--- src/rtl/pwm_sysid_timeout.sv ---
// pwm_sysid_timeout: stall counter that flags a read stalled for TIMEOUT_CYCLES cycles
module pwm_sysid_timeout #(
  parameter int TIMEOUT_CYCLES = 255
) (
  input  logic clock,
  input  logic reset,
  input  logic clear,
  input  logic enable,
  output logic expired
);
  localparam int CW = $clog2(TIMEOUT_CYCLES + 1);
  localparam logic [CW-1:0] TMAX = CW'(TIMEOUT_CYCLES);
  logic [CW-1:0] cnt_q, cnt_d;
  assign expired = cnt_q == TMAX;
  assign cnt_d = clear ? '0 : (enable && !expired) ? cnt_q + 1'b1 : cnt_q;
  // count stalled cycles, saturating at the limit until the next clear
  always_ff @(posedge clock) begin
    if (reset) cnt_q <= '0;
    else cnt_q <= cnt_d;
  end
endmodule

--- config.mk ---
export PLATFORM = asap7
export DESIGN_NAME = pwm_sysid_timeout
export DESIGN_NICKNAME = d
export VERILOG_FILES = /design/src/rtl/pwm_sysid_timeout.sv
export SDC_FILE = /design/constraint.sdc
export NUM_CORES = 1
export LEC_CHECK = 0
export BUFFER_PORTS_ARGS = -buffer_cell BUFx2_ASAP7_75t_R
export CAP_MARGIN = 20
export CORE_AREA = 1 1 5.4 5.6
export CORNER = BC
export CTS_CLUSTER_DIAMETER = 10
export CTS_CLUSTER_SIZE = 14
export DETAILED_ROUTE_END_ITERATION = 12
export DIE_AREA = 0 0 6.4 6.6
export GPL_ROUTABILITY_DRIVEN = 1
export PLACE_DENSITY = 0.59
export SLEW_MARGIN = 10
export SYNTH_ARGS = -nofsm -noshare
export SYNTH_HDL_FRONTEND = slang
export SYNTH_SLANG_ARGS = --single-unit
--- constraint.sdc ---
# times in ps, capacitances in fF
create_clock -name clock -period 215 [get_ports clock]
set_input_delay 10.75 -clock clock [delete_from_list [all_inputs] [get_ports clock]]
set_output_delay 10.75 -clock clock [all_outputs]
set_load 0.5 [all_outputs]
==> Word level (Yosys, flattened, before mapping) <==
Index checks and enable logic that the tools add are counted.
{ "classes": {"add_sub_neg": 1, "reduce_logical": 3, "eq_ne": 1} }
{ "ops": {"columns": ["op", "count"], "rows": [
  ["8-bit by 1-bit adder with 8-bit output, second input constant", 1],
  ["8-bit == test, second input constant", 1],
  ["2-bit OR reduction", 1],
  ["1-bit logical AND", 1],
  ["1-bit logical NOT", 1]
]} }
{ "word_totals": {"regBits": 8, "word_cells": 6, "out_inout_bits": 1} }

==> Depth between registers and ports, before layout <==
Gate-level depths: netlist of run 1.
{ "depth": {"ltp_word": 3, "ltp_mapped": 4, "depth_no_buf": 3} }

==> Least setup slack after synthesis of run 1 <==
OpenSTA, ideal clock, no wires.
{ "synth_timing": {"kind": "reg2reg", "start": "reg cnt_q[0]", "end": "reg cnt_q[3]", "slack_ps": 76.1, "synth_period_minus_slack_ps": 138.9, "path_buffers": 1, "arrival_time_ps": 128.8, "required_time_ps": 204.9, "path_stages_with_launch": 5, "cell_sequence": "DFFHQNx1 BUFx6f OR3x2 OR3x1 OA211x2"} }
{ "synth_via": {"elab_chain_len": 3} }
{ "synth_lines": {"columns": ["item", "line", "text"], "rows": [
  ["from (decl)", "13", "logic [CW-1:0] cnt_q, cnt_d;"],
  ["from (signal assigned)", "19", "else cnt_q <= cnt_d;"],
  ["branches (longest 3 deep; another with 8-bit by 1-bit adder with 8-bit output)", null, null]
]} }
Parallel ways; which one is timed is not known.
A chain may end at the register's enable or synchronous reset.

==> Final worst setup path of run 1 <==
{ "layout_timing": {"start": "reg cnt_q[5]", "end": "out expired"} }
{ "layout_via": {"elab_chain_len": 1} }
{ "layout_lines": {"columns": ["item", "line", "text"], "rows": [
  ["8-bit == test", "14", "assign expired = cnt_q == TMAX;"],
  ["to (decl)", "9", "output logic expired"]
]} }
Every way passes these cells.

==> results of run 1 <==
## worst max-delay path, cell delays in order (launching register included)
cell,delay [ps]
DFFHQNx1,50
OR5x1,48
NOR2x2,12
BUFx2,14
## per-stage QoR
step | hold slack, ps | std cells
4_1_cts | 6.16 | 82
2_1_floorplan | 23.8 | 44
6_report | 5.82 | 82
3_3_place_gp | 36.8 | 79
5_1_grt | 6.27 | 82
3_5_place_dp | 36.7 | 79
## routing by layer
| layer | share of wire [%] | GRT usage, % | vias up | routed length, µm |
|---|---|---|---|---|
| M1 | - | - | 178 | - |
| M2 | 40 | 6.57 | 220 | 40 |
| M3 | 47 | 5.94 | 26 | 47 |
| M4 | 7.1 | 2.35 | 6 | 7 |
| M5 | 3.0 | 1.88 | 0 | 3 |
| M6 | 0 | 0 | 0 | 0 |
| M7 | 0 | 0 | - | 0 |
## cell type report
cell class | count | area, µm² | area share, %
inverter | 4 | 0.190 | 2.53
clock buffer | 3 | 0.219 | 2.92
multi-input combinational | 31 | 3.53 | 47.1
tap | 32 | 0.933 | 12.5
sequential | 8 | 2.33 | 31.1
timing repair buffer | 4 | 0.292 | 3.89
## power groups by stage
stage               Clock, mW  Combinational [mW]  Sequential [mW]
floorplan                   0             0.00521           0.0588
global placement            0             0.00594           0.0594
detailed placement          0             0.00586           0.0595
CTS                    0.0388             0.00590           0.0577
global route           0.0405             0.00616           0.0577
finish                 0.0386             0.00590           0.0577
## cells by family (layout without fill, tap and decap cells)
logic type             after synthesis  count (layout)
AO/OA/AOI/OAI                       10              10
buffers and inverters                5              11
flip-flops                           8               8
AND/OR/NAND/NOR                     21              21
## synthesized netlist by cell type (all sizes together) (2+ instances only)
| cell type | instances |
|---|---|
| OR2 | 3 |
| DFFHQN | 8 |
| AOI211 | 4 |
| OA211 | 3 |
| OAI21 | 2 |
| INV | 4 |
| AND4 | 2 |
| AND5 | 2 |
| OR3 | 5 |
| NOR2 | 4 |
## how the worst max path moves through the flow
| stage | startpoint | end | slack (ps) | cells past startpoint |
|---|---|---|---|---|
| 2_1_floorplan | cnt_q[0] | cnt_q[3] | 76 | 4 |
| 3_3_place_gp | cnt_q[0] | cnt_q[3] | 68 | 3 |
| 3_5_place_dp | cnt_q[0] | cnt_q[3] | 66 | 3 |
| 4_1_cts | cnt_q[5] | expired | 51 | 3 |
| 5_1_grt | cnt_q[5] | expired | 46 | 3 |
| 6_report | cnt_q[5] | expired | 50 | 3 |
==> impl.org, run 1 <==
** Status
- The run finished with clean final reports.

** Run
- The tool flagged a number of max-cap violations equal to 0.

** Placement
- Number of port buffers :: 4
- After detailed placement, the total cell area comes to 7.28 µm².
- Routability Congestion :: 0.470
- Half-perimeter wire length of the detailed placement result :: 70.4 µm
- OpenSTA, run right after detailed placement, puts the worst setup slack at 65.6 ps.

** Min path
- In this run the most critical hold path is launched from clear.
- Sink of the worst hold path :: cnt_q[5]
- Class of the tightest hold or removal check :: input pin to register
- Counting instances, the worst hold path has a depth of 3.

** Floorplan
- 5 I/O pins were placed.
- Area of the placeable core :: 18.9 µm²
- Row generation in the floorplan step produced 16 rows.
- Vertical die dimension :: 6.60 µm
- Once the floorplan was initialized, standard cells occupied 32.8% of the core.
- Die outline area :: 42.2 µm²
- DIE WIDTH :: 6.40 µm

** Synth
- Adder-Cell Fraction of Synth Area :: 0%
- Xor and xnor area share after synthesis :: 0%
- In this run the mean area of a mapped cell was 0.141 µm².
- After synthesis, the share of flip-flops with an asynchronous set or reset is 0%.
- Summing the areas of all and, or, nand and nor instances in the mapped netlist gives 34.6% of the synthesized area.
- Counting every instance in the synthesized netlist gives 44.
- Counting distinct cell types in the post-synthesis netlist gives 21.
- In the synthesized netlist the dominant register cell turns out to be DFFHQNx1.
- Register area share after synthesis :: 37.6%
- Cell area after synthesis :: 6.20 µm²
- By area, the combinational part of the netlist is dominated by simple AND/OR/NAND/NOR gates.
- Area share of the largest cell type after synthesis :: 37.6%
- For this run, the number of Yosys warnings is 1.
- After synthesis the netlist holds a flip-flop and latch count of 8.
- Summing the areas of all compound-gate instances in the mapped netlist gives 22.4% of the synthesized area.
- The biggest area contributor in the post-synthesis netlist is DFFHQNx1.
- Biggest area contributors in the synthesized netlist :: DFFHQNx1 (38%), AOI211x1 (11%), OA211x2 (5.6%)
- When the netlist entered floorplanning its net count stood at 48.

** Critical path
- Data on the critical path is required at its endpoint by 204 ps.
- STA classifies the critical path startpoint as a register.
- Kind of end point of the critical path :: output pin
- The worst register-to-register path has a depth of 3.
- In this run the critical register-to-register path is launched from cnt_q[0].
- Setup slack of the worst register-to-register path :: 71 ps
- Arrival time reported for the critical path endpoint :: 154 ps
- The endpoint identified for the worst register-to-register timing path is cnt_q[3].
- Critical path peak fanout :: 6
- WS Path Type :: register to output pin

** Cells and area
- Largest register FFs :: 8
- Fillers :: 93
- Relative to the synthesized area, the layout overhead comes to 20.9%.
- After the last flow step, the layout net total stands at 56.
- Final design utilization :: 39.7%
- Commonest cells after routing, fill and taps aside :: DFFHQNx1 (8), BUFx2 (7), OR3x1 (4), AOI211x1 (4)
- The largest registers in the layout are cnt_q x8.
- Leaving out fill and tap cells, the most frequent cell in the layout is DFFHQNx1.
- Antenna diode count :: 0
- Cells with a size suffix above 1 make up 34.0% of the layout.
- Register bank with the most flops :: cnt_q
- Post-route cell area :: 7.49 µm²

** Clock network
- CTS saw 8 sinks.
- TritonCTS clock tree :: built
- Root cell of the clock tree :: BUFx2
- Skew-Pair Late Insertion Delay :: 28 ps
- Resized cells post-CTS :: 0
- After clock tree synthesis, the clock-pin slew on the worst setup and hold paths is 12 ps.
- TritonCTS Buffers :: 3
- Number of levels in the clock H-tree :: 1
- Cts hold-fix bufs :: 0
- In this run the post-CTS setup repair buffer count came out at 0.
- Number of buffers on the longest clock path :: 2

** Route
- The final layout contains routed wiring with a total length of 99 µm.
- Via count of the routed design :: 430
- Dividing the detail-routed wire length by the instance count gives 1.21 µm.
- Detailed-route vias per instance :: 5.24
- DRC marker count from the first detailed-route iteration :: 0
- Iteration count of the initial detailed-routing pass :: 1
- Post-route antenna net violation count :: 0
- In the routed design, unresolved DRC markers number 0.

** Global route
- Via count of the first global-routing pass :: 417
- After global routing the overflow that remains totals 0.
- Total global-route track usage :: 3.38%
- The first global-routing pass estimated 171 µm of wire.
- Maximum number of pins on one net before global-route repair :: 9

** Timing
- Setup repair after global routing left no endpoint under its margin.
- Final critical-path setup slack :: 50.0 ps
- Slew HR :: 86.0%
- The number of hold-slack violations in the final timing report came to 0.
- For the final routed database, the setup TNS stands at 0 ps.
- For the pin with the worst max-slew slack, the measured transition is 44.9 ps.
- The max-slew violation count is 0.
- Clock skew on the completed layout was measured at 1.48 ps.
- Dividing the final minimum period by the clock period gives 76.8%.
- Post-route minimum period :: 165 ps
- Maximum clock frequency :: 6060 MHz
- Setup violations, final :: 0

** Power and ir drop
- Per report_power, the sequential group accounts for 56.5% of the total.
- In this run the power density over the cells is 13600 nW/µm².
- VDD sags by at most 0.00277 V.
- Share of power burned in combinational logic :: 5.8%
- Reported net switching power :: 24.2 µW
- Net switching is 23.7% of the power.
- Portion of total power attributed to the clock network :: 37.7%
- P_leak :: 3.67 nW
- The design draws 102 µW.
- Cell internal power was estimated by the tool at 78.0 µW.
(Power assumes the default switching activity.)
==> run 2: changes to the inputs <==
Clock period 215 ps to 155 ps, I/O delays scaled along.
==> run 2 against run 1 <==
Count of clock-buffer cells in the layout unchanged. First-iteration DRC count increased by 4. Final area grew 8.2%. Core utilization grew 3.2 points. Register-to-register slack got worse by 42 ps. Die area stayed put. Final cell count increased by 8.5%. Non-clock buffer count grew 7. Critical path type unchanged.
==> impl.org, run 2 (synthesized netlist as in run 1, its figures left out) <==
** Cells and area
- The area growth from synthesis to layout is 30.8%.
- The flip-flop count of the largest register after layout was 8 (unchanged).
- The count of inserted antenna diode cells was 0 (unchanged).
- The count of nets after finishing is 63 (+13%).
- Fillers :: 103 (+11%)
- The share of layout cells above drive strength 1 is 42.1% (+8.1 points).
- Registers with the highest flip-flop counts :: cnt_q x8
- Leaving out fill and tap cells, the most frequent cell in the layout is DFFHQNx1.
- The library cells used most frequently in the layout, excluding fill and tap cells, are DFFHQNx1 (8), BUFx2 (7), BUFx3 (7).
- Register bank with the most flops :: cnt_q

** Global route
- Total global-route track usage :: 3.52% (+0.14 points)
- Wire length of the first global-routing pass :: 183 µm (+7.0%)
- The number of global-route vias before repair is 466 (+12%).
- The largest net degree at the start of global routing was 9 (unchanged).
- Remaining global-route overflow :: 0 (unchanged)

** Route
- The wire length after detailed routing was 108 µm (+9.1%).
- DRC marker count from the first detailed-route iteration :: 4 (+4)
- Post-route M2 wirelength :: 43 µm (+7.5%)
- Detailed-route vias per instance :: 5.45 (+3.9%)
- Post-detailed-route DRC marker count :: 0 (unchanged)
- Post-route antenna net violation count :: 0 (unchanged)
- The number of vias in the routed layout was 485 (+13%).
- The wire length per cell came to 1.21 µm (+0.51%).
- The routed length on M4 is 6 µm (-14%).
- The routed length on M3 was 55 µm (+17%).
- Iteration count of the initial detailed-routing pass :: 2 (+1)

** Clock network
- Skew-Pair Late Insertion Delay :: 28 ps (about the same)
- The clock-pin slew reported for the worst setup and hold paths after clock tree synthesis came to 13 ps (about the same).
- Root cell of the clock tree :: BUFx2
- The quantity of hold-fixing buffers added after cts was 0 (unchanged).
- The post-cts resize count came to 0 (unchanged).
- The number of sinks on the clock net is 8 (unchanged).
- The maximum level of the CTS H-tree is 1 (unchanged).
- The maximum buffer depth of the clock tree came to 2 (unchanged).
- TritonCTS Buffers :: 3 (unchanged)
- Count of buffers added by post-CTS timing repair for setup :: 0 (unchanged)
- TritonCTS built the clock tree.

** Power and ir drop
- The relative contribution of sequential cells to total power was 55.4% (-1.1 points).
- Share of power burned in combinational logic :: 7.2% (+1.4 points)
- Portion of total power attributed to the clock network :: 37.4% (-0.3 points)
- The net switching component of the power is 33.9 µW (+40%).
- The internal portion of total power is 109 µW (+40%).
- The power per unit of standard cell area came to 17600 nW/µm² (+29%).
- The cell leakage power was 4.73 nW (+29%).
- Switching power share of the total :: 23.7% (+0.052 points)
- The maximum VDD drop was 0.00389 V (+40%).

** Floorplan
- Num rows :: 16 (unchanged)
- The initial core utilization is 32.8% (unchanged).
- Area of the placeable core :: 18.9 µm² (unchanged)
- The overall die width came to 6.40 µm (unchanged).
- The floorplan die area was 42.2 µm² (unchanged).
- I/O pin count :: 5 (unchanged)
- The overall die height came to 6.60 µm (unchanged).

** Timing
- The worst path uses 95.8% of the clock period.
- Counting I/O delays and the setup requirement, the final critical path takes 148 ps.
- Final Hold Slack :: 2.89 ps (-2.93 ps)
- Worst Max-Slew Pin Slew :: 30.9 ps (-13.9 ps)
- The setup total negative slack is 0 ps (unchanged).
- Slew HR :: 90.3% (+4.4 points)
- Final number of max-transition violations :: 0 (unchanged)
- The final setup violation count came to 0 (unchanged).
- The number of hold-slack violations in the final timing report is 0 (unchanged).
- The setup clock skew after layout was 2.12 ps (+0.647 ps).
- For this run, the top clock speed supported by timing is 6740 MHz.
- Setup repair after global routing missed its margin :: false

** Critical path
- The critical-path maximum fanout was 4 (-2).
- Kind of end point of the critical path :: output pin
- WS Path Type :: register to output pin
- The data arrival time at the worst-slack endpoint came to 141 ps (-14 ps).
- The required arrival time at the worst endpoint was 147 ps (-57 ps).
- STA classifies the critical path startpoint as a register.

** Run
- The max capacitance violation total came to 0 (unchanged).

** Placement
- The port buffer count is 4 (unchanged).
- The last weighted congestion value of the routability-driven placer came to 0.461 (-1.9%).
- The estimated wirelength of the detail-placed design is 81 µm (+15%).

** Status
- Outcome :: completed

** Min path
- Class of the tightest hold or removal check :: input pin to register
## run 2: cell types whose count changed in the layout (fill, tap and decap cells not counted)
cell	previous run	this run
BUFx3	0	7
## run 2: critical path, stage by stage, from the launching register on
cell	delay, ps
DFFHQNx1	42
OR5x1	44
NOR2x2	12
BUFx2	15
## run 2: area by class of cell
cell class              count  area, µm²  share of cell area, %
repair buffers             11      0.904                   11.2
clock buffers               3      0.219                   2.70
well taps                  32      0.933                   11.5
multi-input cells          31       3.53                   43.5
inverters                   4      0.190                   2.34
flip-flops and latches      8       2.33                   28.8
## run 2: through the flow
| step | worst slack (ps) | util [%] | std cells | cell area, µm² | total power, mW |
|---|---|---|---|---|---|
| 2_1_floorplan | 16.1 | - | 44 | 6.20 | 0.0888 |
| 3_3_place_gp | 25.2 | 41.7 | 86 | 7.89 | 0.0917 |
| 3_5_place_dp | 24.9 | 41.7 | 86 | 7.89 | 0.0916 |
| 4_1_cts | 7.13 | 42.9 | 89 | 8.11 | 0.144 |
| 5_1_grt | 2.22 | 42.9 | 89 | 8.11 | 0.146 |
| 6_report | 6.52 | 42.9 | 89 | 8.11 | 0.143 |
## run 2: power by group through the flow
stage | logic, mW | registers (mW) | clock network (mW)
after floorplan | 0.00723 | 0.0816 | 0
after global placement | 0.0102 | 0.0815 | 0
after detailed placement | 0.0102 | 0.0815 | 0
after CTS | 0.0102 | 0.0791 | 0.0543
after global routing | 0.0106 | 0.0791 | 0.0560
final | 0.0103 | 0.0791 | 0.0534
## run 2: final timing paths
| kind | from | end | slack [ps] | cells past startpoint |
|---|---|---|---|---|
| worst min-delay path | clear | cnt_q[4] | 3 | 3 |
| worst max register to register | cnt_q[5] | cnt_q[0] | 28 | 3 |
| worst max-delay path | cnt_q[7] | expired | 7 | 3 |
| worst min register to register | cnt_q[7] | cnt_q[7] | 52 | 2 |
## run 2: per-layer routing
layer	up-vias	share of wire (%)	GRT usage (%)
M1	192	-	-
M2	260	40	6.57
M3	29	51	6.71
M4	4	5.6	2.65
M5	0	2.8	1.36
M6	0	0	0
M7	-	0	0
==> run 3: changes to the inputs <==
Settings changed: CORE_AREA 1 1 5.4 5.6 to 1.2 1.2 5.6 5.8, DIE_AREA 0 0 6.4 6.6 to 0 0 6.8 7.
==> run 3 against run 2 <==
Largest power group unchanged. Critical endpoint unchanged. Final area unchanged. Non-clock buffer count unchanged. Power down 0.38%.
==> impl.org, run 3 (synthesized netlist as in run 1, its figures left out) <==
** Status
- The run finished with clean final reports.

** Cells and area
- Share of final-layout standard cells stronger than drive strength 1 :: 42.1% (unchanged)
- The flip-flop count of the largest register after layout came to 8 (unchanged).
- Register bank with the most flops :: cnt_q
- The count of nets after finishing is 63 (unchanged).
- In the layout the commonest cells are DFFHQNx1 (8), BUFx2 (7), BUFx3 (7).
- Most common cell after layout, fill and taps aside :: DFFHQNx1
- The count of inserted antenna diode cells came to 0 (unchanged).
- Area added between synthesis and finish :: 30.8% (unchanged)
- In the final layout, the registers with the most flip-flops are cnt_q x8.

** Power and ir drop
- The power per unit of standard cell area is 17600 nW/µm² (-0.38%).
- Max rail drop VDD :: 0.00290 V (-25%)
- The cell leakage power is 4.73 nW (unchanged).
- The power consumption came to 142 µW (-0.38%).

** Min path
- Start point of the worst hold path :: clear
- Worst Hold Path Cells :: 3 (unchanged)
- For hold timing, the worst endpoint is cnt_q[5].
- Class of the tightest hold or removal check :: input pin to register

** Global route
- Maximum number of pins on one net before global-route repair :: 9 (unchanged)
- Via count of the first global-routing pass :: 452 (-3.0%)
- The final global-route overflow total was 0 (unchanged).
- Total global-route track usage :: 3.31% (-0.20 points)
- The global-route wire length before repair was 189 µm (+3.3%).

** Timing
- Setup violations, final :: 0 (unchanged)
- Part of the cycle the worst path needs :: 96.0% (+0.23 points)
- Maximum clock frequency :: 6720 MHz (-0.24%)
- The setup clock skew after layout came to 1.19 ps (-0.932 ps).
- Number of hold violations in the final report :: 0 (unchanged)
- Setup repair after global routing missed its margin :: false
- The final worst setup slack is 6.16 ps (-0.364 ps).
- Final-layout setup total negative slack :: 0 ps (unchanged)
- The minimum clock period is 149 ps (+0.364 ps).
- The max-slew violation count was 0 (unchanged).
- Worst Max-Slew Pin Slew :: 29.9 ps (-1.01 ps)
- The smallest hold slack came to 3.06 ps (+0.163 ps).
- The relative slew slack was 90.6% (+0.32 points).

** Clock network
- CTS Sinks :: 8 (unchanged)
- The quantity of hold-fixing buffers added after cts was 0 (unchanged).
- The worst-skew pair later-pin latency is 28 ps (about the same).
- TritonCTS Buffers :: 3 (unchanged)
- Clock-pin transition on the worst setup and hold timing paths :: 12 ps (about the same)
- Number of buffers on the longest clock path :: 2 (unchanged)
- The maximum level of the CTS H-tree was 1 (unchanged).
- The root buffer cell chosen for the clock tree is BUFx2.
- TritonCTS clock tree :: built

** Floorplan
- Area of the placeable core :: 18.7 µm² (-1.2%)
- DIE WIDTH :: 6.80 µm (+6.2%)
- Vertical die dimension :: 7 µm (+6.1%)
- Initial Utilization :: 33.2% (+0.41 points)
- The floorplan die area is 47.6 µm² (+13%).
- The row count is 16 (unchanged).
- The count of pins on the block boundary was 5 (unchanged).

** Placement
- The last weighted congestion value of the routability-driven placer was 0.479 (+3.9%).
- Worst setup slack before clock tree synthesis :: 19.5 ps (-5.43 ps)
- Number of port buffers :: 4 (unchanged)
- Half-perimeter wire length of the detailed placement result :: 90.8 µm (+12%)

** Critical path
- The biggest cell delay along the critical path was 44 ps (about the same).
- Arrival time reported for the critical path endpoint :: 141 ps (about the same)
- Kind of end point of the critical path :: output pin
- Tracing the worst setup path back leads to its startpoint at cnt_q[7].
- Critical Path Source Type :: register
- Max stage delay cell, worst path :: DFFHQNx1
- Logic depth of the worst register-to-register path :: 4 (+1)
- Setup slack of the worst register-to-register path :: 16 ps (-12 ps)
- The required arrival time at the worst endpoint is 147 ps (about the same).
- List of cells traversed by the critical path :: OR5x1, NOR2x2, BUFx2
- The worst setup path is of the register to output pin kind.
- Critical path peak fanout :: 4 (unchanged)
- The worst register-to-register path ends at cnt_q[1].
- Start of the worst register-to-register path :: cnt_q[4]

** Route
- Drt wl/cell :: 1.35 µm (+11%)
- The length of the first detailed-routing pass in iterations came to 2 (unchanged).
- The number of antenna-violating nets in the routed design was 0 (unchanged).
- The detail-routed via count per cell is 5.13 (-5.8%).
- The wire length after detailed routing came to 120 µm (+11%).
- The first-iteration detailed-routing DRC count came to 7 (+3).
- The number of vias in the routed layout came to 457 (-5.8%).
- Post-detailed-route DRC marker count :: 0 (unchanged)

** Run
- MaxCap Viol Count :: 0 (unchanged)
-- run 3: layout make-up --
class,count,area [µm²]
fill,102,10.6
multi-input combinational,31,3.53
sequential,8,2.33
tap,32,0.933
timing repair buffer,11,0.904
clock buffer,3,0.219
inverter,4,0.190
-- run 3: critical path: cells and delay by family (launching register included) --
family,cells,cell delay (ps)
buffers and inverters,1,14
flip-flops,1,44
AND/OR/NAND/NOR,2,54
-- run 3: timing repair --
action,in CTS,in global routing
setup buffers,0,1
setup endpoints to repair,0,1
gates resized for setup,0,0
-- run 3: power by group --
part / switching, mW / internal (mW) / total [mW]
registers: 0.000424 / 0.0788 / 0.0792
clock network: 0.0269 / 0.0260 / 0.0529
logic: 0.00594 / 0.00425 / 0.0102
total: 0.0333 / 0.109 / 0.142
-- run 3: per-stage QoR --
stage	instance area, µm²	utilization (%)	cells
3_5_place_dp	7.80	41.8	85
6_report	8.11	43.4	89
3_3_place_gp	7.80	41.8	85
2_1_floorplan	6.20	-	44
4_1_cts	8.02	43.0	88
5_1_grt	8.11	43.4	89
-- run 3: metal layers --
metal | up-vias | track usage (%) | wire length (µm)
M1 | 192 | - | -
M2 | 245 | 7.17 | 50
M3 | 13 | 5.89 | 59
M4 | 7 | 1.30 | 5
M5 | 0 | 1.95 | 5
M6 | 0 | 0 | 0
M7 | - | 0 | 0
-- run 3: how the worst max path moves through the flow --
stage / endpoint / slack (ps) / cells past startpoint
after floorplan: cnt_q[3] / 16 / 4
after detailed placement: cnt_q[0] / 19 / 3
after global placement: cnt_q[0] / 21 / 3
after global routing: expired / 2 / 3
after CTS: expired / 1 / 3
final: expired / 6 / 3
